==> src/rtl/masked_and_sequencer.sv <==
`default_nettype none
// ============================================================================
// Module  : masked_and_sequencer
// Brief   : Share-splitting initiator for a D-share masked AND gadget, with
//           LFSR randomness, gadget resynchronisation and a valid/ready result.
// Revision: 1.0 - initial release
// ============================================================================
module masked_and_sequencer #(
  parameter int          D         = 3,
  parameter int          LAT       = 3,
  parameter logic [15:0] LFSR_SEED = 16'hACE1
) (
  input  logic                   clk,
  input  logic                   rst_n,
  input  logic                   req_valid,
  output logic                   req_ready,
  input  logic                   a_in,
  input  logic                   b_in,
  output logic                   resp_valid,
  input  logic                   resp_ready,
  output logic                   resp_y,
  input  logic                   reseed,
  input  logic [15:0]            reseed_val,
  output logic [0:D-1]           and_ina,
  output logic [0:D-1]           and_inb,
  output logic [0:D*(D-1)/2-1]   and_rin,
  output logic                   and_enable,
  input  logic                   and_done,
  input  logic [0:D-1]           and_out,
  output logic                   err
);

  localparam int RS = D * (D - 1) / 2;
  localparam int R  = 2 * (D - 1) + RS;
  localparam int CW = $clog2(LAT + 1);

  typedef enum logic [2:0] {
    S_IDLE    = 3'd0,
    S_RUN     = 3'd1,
    S_CAPT    = 3'd2,
    S_SYNC_HI = 3'd3,
    S_SYNC_LO = 3'd4,
    S_RESP    = 3'd5
  } state_t;

  state_t          r_state;
  state_t          w_next;
  logic [15:0]     r_lfsr;
  logic [15:0]     w_lfsr_adv;
  logic [CW-1:0]   r_cnt;
  logic [CW-1:0]   r_pulse;
  logic [0:D-1]    r_ina;
  logic [0:D-1]    r_inb;
  logic [0:RS-1]   r_rin;
  logic [0:D-1]    w_a_sh;
  logic [0:D-1]    w_b_sh;
  logic [0:RS-1]   w_rin;
  logic            r_y;
  logic            r_err;
  logic            w_accept;
  logic            w_xa;
  logic            w_xb;

  assign w_accept = (r_state == S_IDLE) && req_valid;

  always_comb begin
    w_lfsr_adv = r_lfsr;
    for (int s = 0; s < R; s++) begin
      w_lfsr_adv = {w_lfsr_adv[14:0],
                    w_lfsr_adv[15] ^ w_lfsr_adv[13] ^ w_lfsr_adv[12] ^ w_lfsr_adv[10]};
    end
  end

  // Share 0 absorbs the operand so that the XOR of all shares is the operand.
  always_comb begin
    w_a_sh = '0;
    w_b_sh = '0;
    w_rin  = '0;
    w_xa   = a_in;
    w_xb   = b_in;
    for (int i = 1; i < D; i++) begin
      w_a_sh[i] = r_lfsr[i-1];
      w_b_sh[i] = r_lfsr[D-2+i];
      w_xa      = w_xa ^ r_lfsr[i-1];
      w_xb      = w_xb ^ r_lfsr[D-2+i];
    end
    w_a_sh[0] = w_xa;
    w_b_sh[0] = w_xb;
    for (int k = 0; k < RS; k++) begin
      w_rin[k] = r_lfsr[2*(D-1)+k];
    end
  end

  always_ff @(posedge clk or negedge rst_n) begin
    if (!rst_n) begin
      r_state <= S_IDLE;
    end else begin
      r_state <= w_next;
    end
  end

  always_comb begin
    w_next = r_state;
    case (r_state)
      S_IDLE:    if (req_valid) w_next = S_RUN;
      S_RUN:     if (r_cnt == CW'(LAT - 1)) w_next = S_CAPT;
      S_CAPT:    w_next = and_done ? S_RESP : S_SYNC_HI;
      S_SYNC_HI: w_next = S_SYNC_LO;
      S_SYNC_LO: w_next = (and_done || (r_pulse == CW'(LAT))) ? S_RUN : S_SYNC_HI;
      S_RESP:    if (resp_ready) w_next = S_IDLE;
      default:   w_next = S_IDLE;
    endcase
  end

  always_ff @(posedge clk or negedge rst_n) begin
    if (!rst_n) begin
      r_lfsr  <= LFSR_SEED;
      r_cnt   <= '0;
      r_pulse <= '0;
      r_ina   <= '0;
      r_inb   <= '0;
      r_rin   <= '0;
      r_y     <= 1'b0;
      r_err   <= 1'b0;
    end else begin
      if (reseed) begin
        r_lfsr <= (reseed_val == 16'h0000) ? LFSR_SEED : reseed_val;
      end else if (w_accept) begin
        r_lfsr <= w_lfsr_adv;
      end

      r_cnt <= (r_state == S_RUN) ? r_cnt + 1'b1 : '0;

      if (r_state == S_SYNC_HI) begin
        r_pulse <= r_pulse + 1'b1;
      end else if (r_state == S_CAPT) begin
        r_pulse <= '0;
      end

      if (w_accept) begin
        r_ina <= w_a_sh;
        r_inb <= w_b_sh;
        r_rin <= w_rin;
      end else if ((r_state == S_RESP) && resp_ready) begin
        r_ina <= '0;
        r_inb <= '0;
        r_rin <= '0;
        r_y   <= 1'b0;
      end

      if (r_state == S_CAPT) begin
        if (and_done) begin
          r_y <= ^and_out;
        end else begin
          r_err <= 1'b1;
        end
      end
    end
  end

  assign req_ready  = (r_state == S_IDLE);
  assign resp_valid = (r_state == S_RESP);
  assign resp_y     = r_y;
  assign and_enable = (r_state == S_RUN) || (r_state == S_SYNC_HI);
  assign and_ina    = r_ina;
  assign and_inb    = r_inb;
  assign and_rin    = r_rin;
  assign err        = r_err;

endmodule
`default_nettype wire

==> config.mk <==
export PLATFORM = ihp-sg13g2
export DESIGN_NAME = masked_and_sequencer
export DESIGN_NICKNAME = d
export VERILOG_FILES = /design/src/rtl/masked_and_sequencer.sv
export SDC_FILE = /design/constraint.sdc
export NUM_CORES = 1
export LEC_CHECK = 0
export BUFFER_PORTS_ARGS = -buffer_cell sg13g2_buf_4
export CORE_MARGIN = 20
export CORE_UTILIZATION = 29
export DETAILED_ROUTE_END_ITERATION = 16
export PLACE_DENSITY_LB_ADDON = 0.15
export SKIP_LAST_GASP = 1
export SLEW_MARGIN = 10
export SYNTH_ARGS = -nofsm -noshare
export SYNTH_HDL_FRONTEND = slang
export SYNTH_SLANG_ARGS = --single-unit
==> constraint.sdc <==
create_clock -name clk -period 1.4 [get_ports clk]
set_input_delay 0.14 -clock clk [delete_from_list [all_inputs] [get_ports clk]]
set_output_delay 0.14 -clock clk [all_outputs]
set_load 0.1 [all_outputs]
== Word-level counts from Yosys, hierarchy flattened ==
Index checks and enable logic that the tools add are counted.
Cells by class
  equal/unequal tests: 10
  add/sub/neg operators: 2
  mux-type cells: 20
  bitwise gates (word level): 26
  reductions and logical operators: 12
Operators by type and width (number)
  2-to-1 mux 16 bit: 3
  bitwise XOR 1 bit: 25
  2-to-1 mux 3 bit: 8
  one-hot mux 3 bit (6 select lines): 1
  zero test 16 bit: 1
  2-to-1 mux 2 bit: 4
  == test 3 x 2 -> 1 bit, second input constant: 2
  == test 3 bit, second input constant: 2
  nonzero test 2 bit: 3
  adder 2 x 1 -> 2 bit, second input constant: 2
  == test 2 bit, second input constant: 2
  2-to-1 mux 1 bit: 4
  inequality test 2 bit, second input constant: 2
  == test 3 x 1 -> 1 bit, second input constant: 1
  zero test 3 bit: 1
  AND reduction 3 bit: 1
  parity 3 bit: 1
  logical AND 1 bit: 2
  logical OR 1 bit: 2
  inequality test 2 x 1 -> 1 bit, second input constant: 1
  AND reduction 2 bit: 1
  inverter 1 bit: 1
Storage, ports and cells
  output and inout port bits: 14
  input bits: 27
  word-level logic and storage cells: 79
  register bits after elaboration: 34

== Logic depth before layout (Yosys ltp) ==
Gate-level depths: netlist of the first run.
  word-level depth: 6
  depth in mapped cells: 6

== Worst setup path after synthesis of the first run ==
OpenSTA, ideal clock, no wires.
  path kind: register to register
  start: register r_state[1]
  end: register r_lfsr[12]
  slack: -0.099 ns
  cell stages (with the launch flop): 6
  period minus slack after synthesis: 1.499 ns
  data arrival time: 1.371 ns
  path buffers: 1
  library setup time: 0.128 ns
  cell sequence: dfrbpq_1 -> nor3_2 -> nand2_2 -> buf_4 -> mux2_1 -> o21ai_1
Between the ends
  longest elaborated chain between the ends: 3
Ends and longest elaborated chain
  from (decl): RTL line 46  | state_t r_state;
  from (signal assigned): RTL line 98  | r_state <= w_next;
  zero test 3 bit
  named net req_ready: RTL line 16  | output logic req_ready,
  logical AND 1 bit: RTL line 64  | assign w_accept = (r_state == S_IDLE) && req_valid;
  nonzero test 2 bit (no source line)
  to (signal assigned): RTL line 127  | r_lfsr <= (reseed_val == 16'h0000) ? LFSR_SEED : reseed_val;
  to (signal assigned): RTL line 129  | r_lfsr <= w_lfsr_adv;
  to (decl): RTL line 48  | logic [15:0] r_lfsr;
The timed path passes the listed nets, and every way through them passes these cells.
A chain may end at the register's enable or synchronous reset.

== Worst setup path after layout of the first run ==
  start: register r_state[0]
  end: register r_lfsr[3]
Between the ends
  longest elaborated chain between the ends: 3
Ends and longest elaborated chain (RTL line)
  zero test 3 bit: 64
  logical AND 1 bit: 64
  nonzero test 2 bit (no source line)
Every way passes these cells.

==> run_results.csv, run 1 <==
group,metric,value,unit
sta,rsz0062_at_grt,"no",
clock_tree,clk_latency,0.24,ns
floorplan,die-area,0.0216,mm2
global_route,track_usage,4.53,%
drt,via_per_inst,5.76,
setup_path,endpoint_kind,"flip-flop",
synth,synth_cells,195,
floorplan,io-pin-count,41,
setup_path,worst_ep_required_time,1.50,ns
finish,num_antenna_cells,0,
finish,final_cells,257,
sta,setup-violations-final,0,
clock_tree,cts-resized-gates,0,
place,dp_worst_setup_slack,0.271,ns
setup_path,cp_cell_sequence,"nor3_2 -> and2_1 -> buf_1 -> o21ai_1 -> o21ai_1",
setup_path,cpMostUsedCell,"o21ai_1",
global_route,grt_max_degree,9,
clock_tree,cts_buffers,9,
pwr,power.leakage,0.443,uW
finish,fillers,719,
finish,fin_nets,279,
drt,dr.first_iter.drc_count,65,
drt,wl_metal2,3570,um
drt,drc,0,
floorplan,nWellTaps,0,
pwr,p_per_area,975,mW/mm2
finish,syn2layout_area_growth,23.2,%
sta,setup_ws,0.252,ns
drt,detail-route-antenna-nets,0,
synth,syn_nets,222,
flow_run,maxCapViolCount,0,
clock_tree,cts_sinks,34,
global_route,overflow,0,
global_route,antenna_found_initial,0,
setup_path,cp_max_fo,7,
pwr,ir_drop,6.78,mV
drt,metal4_wirelength,19,um
place,dpl.hpwl,5380,um
synth,syn_area,0.00332,mm2
sta,finalSetupTns,0,ns
drt,wl_metal3,3160,um
floorplan,num_rows,27,
sta,fin_crit,1.15,ns
clock_tree,postCtsSetupRepairBufs,0,
setup_path,cpPeakStageDelay,0.22,ns
drt,routedWlPerCell,26.3,um
synth,yosysSeqAreaShare,50.2,%
floorplan,die_h,147,um
sta,period_share,82.0,%
clock_tree,cts_tree,"built",
sta,drv_fanout,0,
clock_tree,clkTransAtPathRegs,0.05,ns
drt,routed_wl,6750,um
sta,fin_skew,0.0111,ns
pwr,p_total,3990,uW
synth,synth-seq-cells,34,
place,gp_congestion,0.480,
synth,synth_cell_types,26,
sta,worst_pin_slew,0.249,ns
finish,utilization,37.6,%
clock_tree,hold_buffers,0,
synth,yosys_warnings,1,
synth,synth_commonest_cells,"dfrbpq_1 (34), o21ai_1 (32), xnor2_1 (18), inv_1 (16), nand2_1 (12)",
setup_path,startpoint_type,"flip-flop",
drt,firstDrtPassIters,4,
outcome,status,"completed",
global_route,grt_pass1_wl,10600,um
sta,slew_headroom,90.1,%
sta,hold_viol,0,
floorplan,core,0.0109,mm2
worst_hold_path,hold_path.class,"in -> reg",
clock_tree,cts-root-buf,"buf_4",
drt,vias,1480,
floorplan,initial_utilization,30.5,%
floorplan,die_x,147,um
place,dp_cells,241,
synth,synth.most_common_cell,"dfrbpq_1",
setup_path,cp_slowest_cell,"and2_1",
finish,drive_above_1_share,20.6,%
setup_path,timing_worst_setup_path_type,"reg -> reg",
clock_tree,h-tree-depth,3,
sta,drv_slew,0,
synth,synthFlopType,"dfrbpq_1",
place,io_buffer_count,40,
setup_path,crit_arrival,1.25,ns
sta,fmax,871,MHz
synth,synth_top_area_cell,"dfrbpq_1",
synth,syn_avg_cell_area,17.0,um2
synth,synth_top_area_share,50.2,%
clock_tree,cts_max_path_buffers,2,
setup_path,cp_top_family,"simple AND/OR/NAND/NOR gates",
global_route,grt_pass1_vias,1638,
synth,synth_area_leaders,"dfrbpq_1 (50%), o21ai_1 (8.7%), xnor2_1 (7.9%), mux2_1 (4.9%), nand3b_1 (3.1%)",
setup_path,crit_buf_inv,1,
layer usage:
layer | global-route usage (%) | share of wire [%] | vias to the layer above
Metal1 | - | - | 812
Metal2 | 11.1 | 53 | 661
Metal3 | 7.45 | 47 | 7
Metal4 | 0 | 0.28 | 0
Metal5 | 0 | 0 | -
path summary, 6_finish.rpt:
check | start | endpoint | slack (ns) | depth (start not counted)
setup / recovery | r_state[0] | r_lfsr[3] | 0.25 | 5
hold / removal | reseed_val[2] | r_lfsr[2] | 0.06 | 3
setup reg to reg | r_state[0] | r_lfsr[3] | 0.25 | 5
hold reg to reg | and_ina[0] | and_ina[0] | 0.30 | 2
max in group asynchronous | rst_n | r_cnt[1] | 0.98 | 2
min in group asynchronous | rst_n | and_inb[1] | 0.11 | 1
placed cells by master (no fill, tap or decap):
cell	instances
and2_1	3
nor2b_1	3
nand3b_1	8
nor4_1	5
or2_1	2
a21oi_1	5
xor2_1	5
xnor2_1	18
a221oi_1	1
buf_4	50
nor2_1	7
dfrbpq_2	1
nand2_2	1
nor3_2	1
nand2_1	12
mux2_1	9
nand2b_1	5
a22oi_1	5
dfrbpq_1	33
nand3_1	10
nand4_1	1
buf_1	16
inv_1	22
o21ai_1	32
nor3_1	2
cell families after synthesis:
kind of cell	count (synthesis)	share of synthesized area, %
buffers and inverters	26	5.85
AO/OA/AOI/OAI	43	12.2
multiplexers	9	4.92
XOR/XNOR	23	10.1
AND/OR/NAND/NOR	60	16.8
flip-flops	34	50.2
report_power, final:
part	total [uW]	switching [uW]	internal [uW]
clock network	519	263	256
registers	1880	155	1730
logic	1590	1030	563
registers in the layout, summed over array words and instances, names as in the netlist:
register  flops
r_state       3
and_inb       3
resp_y        1
and_rin       3
and_ina       3
r_cnt         2
err           1
r_pulse       2
r_lfsr       16
cell type report:
cell class	instances	area, um2	area share (%)
Clock buffer	10	138	3.37
Clock inverter	6	32.7	0.799
Inverter	16	87.1	2.13
Multi-Input combinational cell	135	1460	35.7
Sequential cell	34	1670	40.8
Timing Repair Buffer	56	704	17.2
metrics by stage:
step                instance area [um2]  hold WS, ns
finish                             4090       0.0634
global route                       4090       0.0515
CTS                                4090       0.0607
detailed placement                 3920        0.286
global placement                   3920        0.283
floorplan                          3330        0.237
worst reg2reg max path: stages, from the launching register on:
cell and delay, ns:
dfrbpq_1 0.21, nor3_2 0.20, and2_1 0.22, buf_1 0.20, o21ai_1 0.09, o21ai_1 0.09
Note: power is estimated with default switching activity, not from simulation.
==> run 2, diff against run 1 <==
ABC_AREA = 1   (was unset)
clock period = 1.14 ns   (was 1.4 ns; I/O delays follow)
==> run_results.csv, run 2 <==
group,metric,value,unit
outcome,status,"completed",
synth,yosysSeqAreaShare,50.2,%
finish,drive_above_1_share,24.0,%
setup_path,cpPeakStageDelay,0.21,ns
setup_path,reg2reg_slack,0.14,ns
pwr,p_sw,1800,uW
finish,syn2layout_area_growth,25.0,%
drt,detail-route-antenna-nets,0,
global_route,overflow,0,
synth,synthFlopType,"dfrbpq_1",
synth,synth_area_leaders,"dfrbpq_1 (50%), nand2_1 (12%), xnor2_1 (8.3%), nor2_1 (4.8%), o21ai_1 (3.3%)",
synth,synth_cell_types,23,
floorplan,initial_utilization,30.5,%
sta,setup-violations-final,0,
drt,vias,1501,
pwr,combPwrFrac,38.8,%
pwr,p_clk_share,12.5,%
flow_run,maxCapViolCount,0,
clock_tree,cts_max_path_buffers,2,
floorplan,io-pin-count,41,
synth,synth-seq-cells,34,
finish,largest_reg_flops,16,
floorplan,die-area,0.0216,mm2
clock_tree,h-tree-depth,3,
floorplan,core,0.0109,mm2
sta,worst_pin_slew,0.238,ns
setup_path,worstReg2RegStart,"r_state[1]",
setup_path,crit_buf_inv,2,
synth,syn_area,0.00331,mm2
global_route,grt_max_degree,9,
place,placed_area,0.00397,mm2
synth,syn_avg_cell_area,15.4,um2
setup_path,cp_top_family,"simple AND/OR/NAND/NOR gates",
synth,synth_cells,215,
sta,slew_headroom,90.5,%
sta,holdWs,0.0627,ns
pwr,power.leakage,0.434,uW
sta,drv_fanout,0,
setup_path,cp_cell_sequence,"nor2_2 -> nand3_1 -> nand2_2 -> inv_2 -> buf_2 -> a22oi_1 -> nand2_1",
synth,synth_commonest_cells,"nand2_1 (55), dfrbpq_1 (34), nor2_1 (22), xnor2_1 (19), inv_1 (16)",
clock_tree,clk_latency,0.23,ns
sta,rsz0062_at_grt,"no",
worst_hold_path,hp-start,"reseed",
place,dp_cells,263,
setup_path,cp_max_fo,8,
clock_tree,hold_buffers,0,
setup_path,timing_worst_setup_path_type,"reg -> reg",
clock_tree,cts_tree,"built",
setup_path,startpoint_type,"flip-flop",
clock_tree,cts_sinks,34,
drt,routed_wl,6670,um
floorplan,num_rows,27,
global_route,track_usage,4.48,%
setup_path,endpoint_kind,"flip-flop",
drt,routedWlPerCell,23.9,um
finish,layout_common_cells,"nand2_1 (51), buf_4 (49), dfrbpq_1 (32)",
clock_tree,clkTransAtPathRegs,0.04,ns
floorplan,die_x,147,um
finish,final_common_cell,"nand2_1",
pwr,p_sw_share,36.3,%
synth,synth.most_common_cell,"nand2_1",
synth,yosys_warnings,1,
finish,final_cells,279,
pwr,p_total,4940,uW
global_route,grt_pass1_vias,1653,
finish,regMostFlops,"r_lfsr",
global_route,antenna_found_initial,0,
pwr,power.internal,3150,uW
place,gp_congestion,0.513,
sta,drv_slew,0,
floorplan,die_h,147,um
clock_tree,cts_buffers,9,
global_route,grt_pass1_wl,10400,um
sta,fin_crit,0.999,ns
setup_path,crit_arrival,1.11,ns
sta,period_share,87.7,%
clock_tree,cts-root-buf,"buf_4",
clock_tree,cts-resized-gates,0,
sta,fmax,1000,MHz
drt,via_per_inst,5.38,
finish,fin_nets,301,
synth,syn_nets,242,
place,dpl.hpwl,5430,um
setup_path,worst_ep_required_time,1.25,ns
pwr,ir_drop,18.9,mV
synth,synth_top_area_cell,"dfrbpq_1",
finish,num_antenna_cells,0,
drt,firstDrtPassIters,4,
setup_path,cp-startpoint,"r_state[1]",
sta,hold_viol,0,
setup_path,cp_slowest_cell,"dfrbpq_1",
drt,dr.first_iter.drc_count,47,
worst_hold_path,hold_path.class,"in -> reg",
finish,stdcell_area,0.00414,mm2
drt,drc,0,
clock_tree,postCtsSetupRepairBufs,0,
floorplan,nWellTaps,0,
place,io_buffer_count,40,
pwr,seq_power_share,48.7,%
synth,synth_top_area_share,50.2,%
pwr,p_per_area,1190,mW/mm2
sta,fin_skew,0.00244,ns
==> run 2: cells by family after synthesis <==
logic type                after synthesis  synth area share (%)
AOI/OAI and AO/OA                      24                  7.16
xor gates and xnor gates               25                  10.9
buffers and inverters                  23                  4.93
DFF                                    34                  50.2
and+or+nand+nor                       109                  26.7
==> run 2: per-stage QoR <==
stage                     util, %  setup WS [ns]  setup TNS [ns]
after floorplan                 -         -0.114           -1.17
after global placement       36.5          0.175               0
after detailed placement     36.5          0.155               0
after CTS                    38.1          0.138               0
after global routing         38.1         0.0501               0
final                        38.1          0.141               0
==> run 2: worst paths after layout <==
kind	to	cells after the start
min in group asynchronous	r_lfsr[3]	1
setup reg to reg	r_lfsr[10]	7
setup / recovery	r_lfsr[10]	7
max in group asynchronous	r_cnt[0]	2
hold reg to reg	r_cnt[0]	1
hold / removal	r_lfsr[14]	2
==> run 2: worst reg2reg max path: cells and delay by family, from the launching register on <==
kind,cells,stage delay [ns]
AND/OR/NAND/NOR,4,0.38
AO/OA/AOI/OAI,1,0.09
buffers and inverters,2,0.20
flip-flops,1,0.21
==> run 2: cell type report <==
class / instances / area (um2)
Clock buffer: 10 / 138
Sequential cell: 34 / 1670
Inverter: 18 / 112
Multi-Input combinational cell: 158 / 1520
Timing Repair Buffer: 53 / 677
Clock inverter: 6 / 32.7
Fill cell: 729 / 6730
==> run 2: power by group through the flow <==
stage	Combinational (uW)	Sequential (uW)	Clock [uW]
global placement	1940	2430	0
global route	2060	2450	688
detailed placement	1930	2430	0
finish	1920	2410	617
CTS	1940	2420	630
floorplan	900	2930	0
==> run 2: layer usage <==
layer	up-vias	GRT usage [%]	share of wire [%]	wire, um
Metal3	4	7.58	47	3110
Metal2	658	10.7	53	3550
Metal5	-	0	0	0
Metal1	839	-	-	-
Metal4	0	0	0.16	11
==> run 3, diff against run 2 <==
CORE_UTILIZATION = 25   (was 29)
==> run_results.csv, run 3 (synthesis gave the netlist of run 2 again) <==
group,metric,value,unit
global_route,antenna_found_initial,0,
clock_tree,hold_buffers,0,
global_route,track_usage,4.19,%
setup_path,endpoint_kind,"flip-flop",
drt,firstDrtPassIters,4,
sta,drv_fanout,0,
finish,utilization,33.0,%
finish,layout_common_cells,"nand2_1 (51), buf_4 (49), dfrbpq_1 (32)",
sta,slew_headroom,92.0,%
pwr,ir_drop,34.7,mV
finish,final_common_cell,"nand2_1",
floorplan,nWellTaps,0,
drt,vias,1516,
setup_path,startpoint_type,"flip-flop",
clock_tree,cts-resized-gates,0,
clock_tree,h-tree-depth,3,
drt,dr.first_iter.drc_count,43,
flow_run,maxCapViolCount,0,
clock_tree,clkTransAtPathRegs,0.04,ns
outcome,status,"completed",
setup_path,worstReg2RegStart,"r_state[1]",
drt,routedWlPerCell,24.6,um
pwr,p_per_area,1190,mW/mm2
clock_tree,cts_tree,"built",
setup_path,reg2regPathDepth,7,
setup_path,reg2reg_to,"and_ina[2]",
clock_tree,postCtsSetupRepairBufs,0,
sta,worst_pin_slew,0.201,ns
pwr,power.leakage,0.544,uW
drt,drc,0,
global_route,grt_max_degree,9,
finish,fillers,862,
sta,setup_ws,0.119,ns
drt,via_per_inst,5.43,
floorplan,initial_utilization,26.4,%
sta,fin_skew,0.00631,ns
global_route,grt_pass1_vias,1704,
place,dpl.hpwl,5670,um
setup_path,reg2reg_slack,0.12,ns
floorplan,core,0.0126,mm2
clock_tree,cts-root-buf,"buf_4",
sta,fin_crit,1.02,ns
clock_tree,clk_latency,0.23,ns
floorplan,die_h,155,um
finish,fin_nets,301,
sta,period_share,89.6,%
finish,regMostFlops,"r_lfsr",
sta,rsz0062_at_grt,"no",
finish,largest_reg_flops,16,
setup_path,crit_arrival,1.13,ns
global_route,overflow,0,
floorplan,die_x,155,um
sta,drv_slew,0,
place,dp_worst_setup_slack,0.0961,ns
clock_tree,cts_sinks,34,
setup_path,cp_max_fo,8,
global_route,grt_pass1_wl,10700,um
floorplan,io-pin-count,41,
clock_tree,cts_max_path_buffers,2,
drt,routed_wl,6880,um
sta,hold_viol,0,
worst_hold_path,hold_path.class,"in -> async",
clock_tree,cts_buffers,9,
floorplan,num_rows,29,
finish,syn2layout_area_growth,25.1,%
setup_path,worst_ep_required_time,1.24,ns
place,gp_congestion,0.521,
setup_path,timing_worst_setup_path_type,"reg -> reg",
sta,setup-violations-final,0,
drt,detail-route-antenna-nets,0,
place,io_buffer_count,40,
sta,fmax,979,MHz
finish,drive_above_1_share,24.7,%
finish,num_antenna_cells,0,
floorplan,die-area,0.0241,mm2
[run 3: cell count changes in the layout (fill, tap and decap cells not counted)]
cell	before	now
buf_1	13	11
buf_2	1	3
[run 3: layout make-up]
| cell class | count | area [um2] | share of cell area, % |
|---|---|---|---|
| clock buffer | 10 | 138 | 3.32 |
| inverter | 18 | 112 | 2.71 |
| sequential | 34 | 1670 | 40.2 |
| clock inverter | 6 | 32.7 | 0.787 |
| timing repair buffer | 53 | 680 | 16.4 |
| multi-input combinational | 158 | 1520 | 36.5 |
[run 3: how the worst max path moves through the flow]
| stage | from | endpoint | slack (ns) |
|---|---|---|---|
| detailed placement | r_state[1] | and_ina[2] | 0.1 |
| global placement | r_state[0] | and_ina[2] | 0.14 |
| finish | r_state[1] | and_ina[2] | 0.12 |
| floorplan | r_state[2] | r_state[1] | -0.11 |
| global route | r_state[1] | and_ina[2] | 0.01 |
| CTS | r_state[1] | and_ina[2] | 0.1 |
[run 3: metal layers]
metal	wire, um	global-route usage, %	share of wire, %	vias to the layer above
Metal5	0	0	0	-
Metal4	11	0	0.16	0
Metal1	-	-	-	845
Metal2	3430	9.62	50	669
Metal3	3430	7.39	50	2
[run 3: power breakdown]
group          internal [uW]  switching [uW]  total (uW)
Sequential              2180             225        2400
Combinational            658            1270        1930
Clock                    314             304         618
Total                   3150            1800        4950
[run 3: critical path: stages (launching register included)]
cell and delay [ns]:
dfrbpq_1 0.21, nor2_2 0.08, nand3_1 0.17, buf_1 0.14, buf_1 0.15, inv_1 0.05
nand2_1 0.05, o21ai_1 0.04
[run 3: stage by stage]
| stage | TNS (ns) | hold WS, ns | power, uW | std cells | instance area, um2 |
|---|---|---|---|---|---|
| after global placement | 0 | 0.274 | 4390 | 263 | 3980 |
| after CTS | 0 | 0.0722 | 5010 | 279 | 4150 |
| after detailed placement | 0 | 0.279 | 4380 | 263 | 3980 |
| after global routing | 0 | 0.0597 | 5210 | 279 | 4150 |
| after floorplan | -1.17 | 0.211 | 3830 | 215 | 3360 |
| final | 0 | 0.0748 | 4950 | 279 | 4150 |
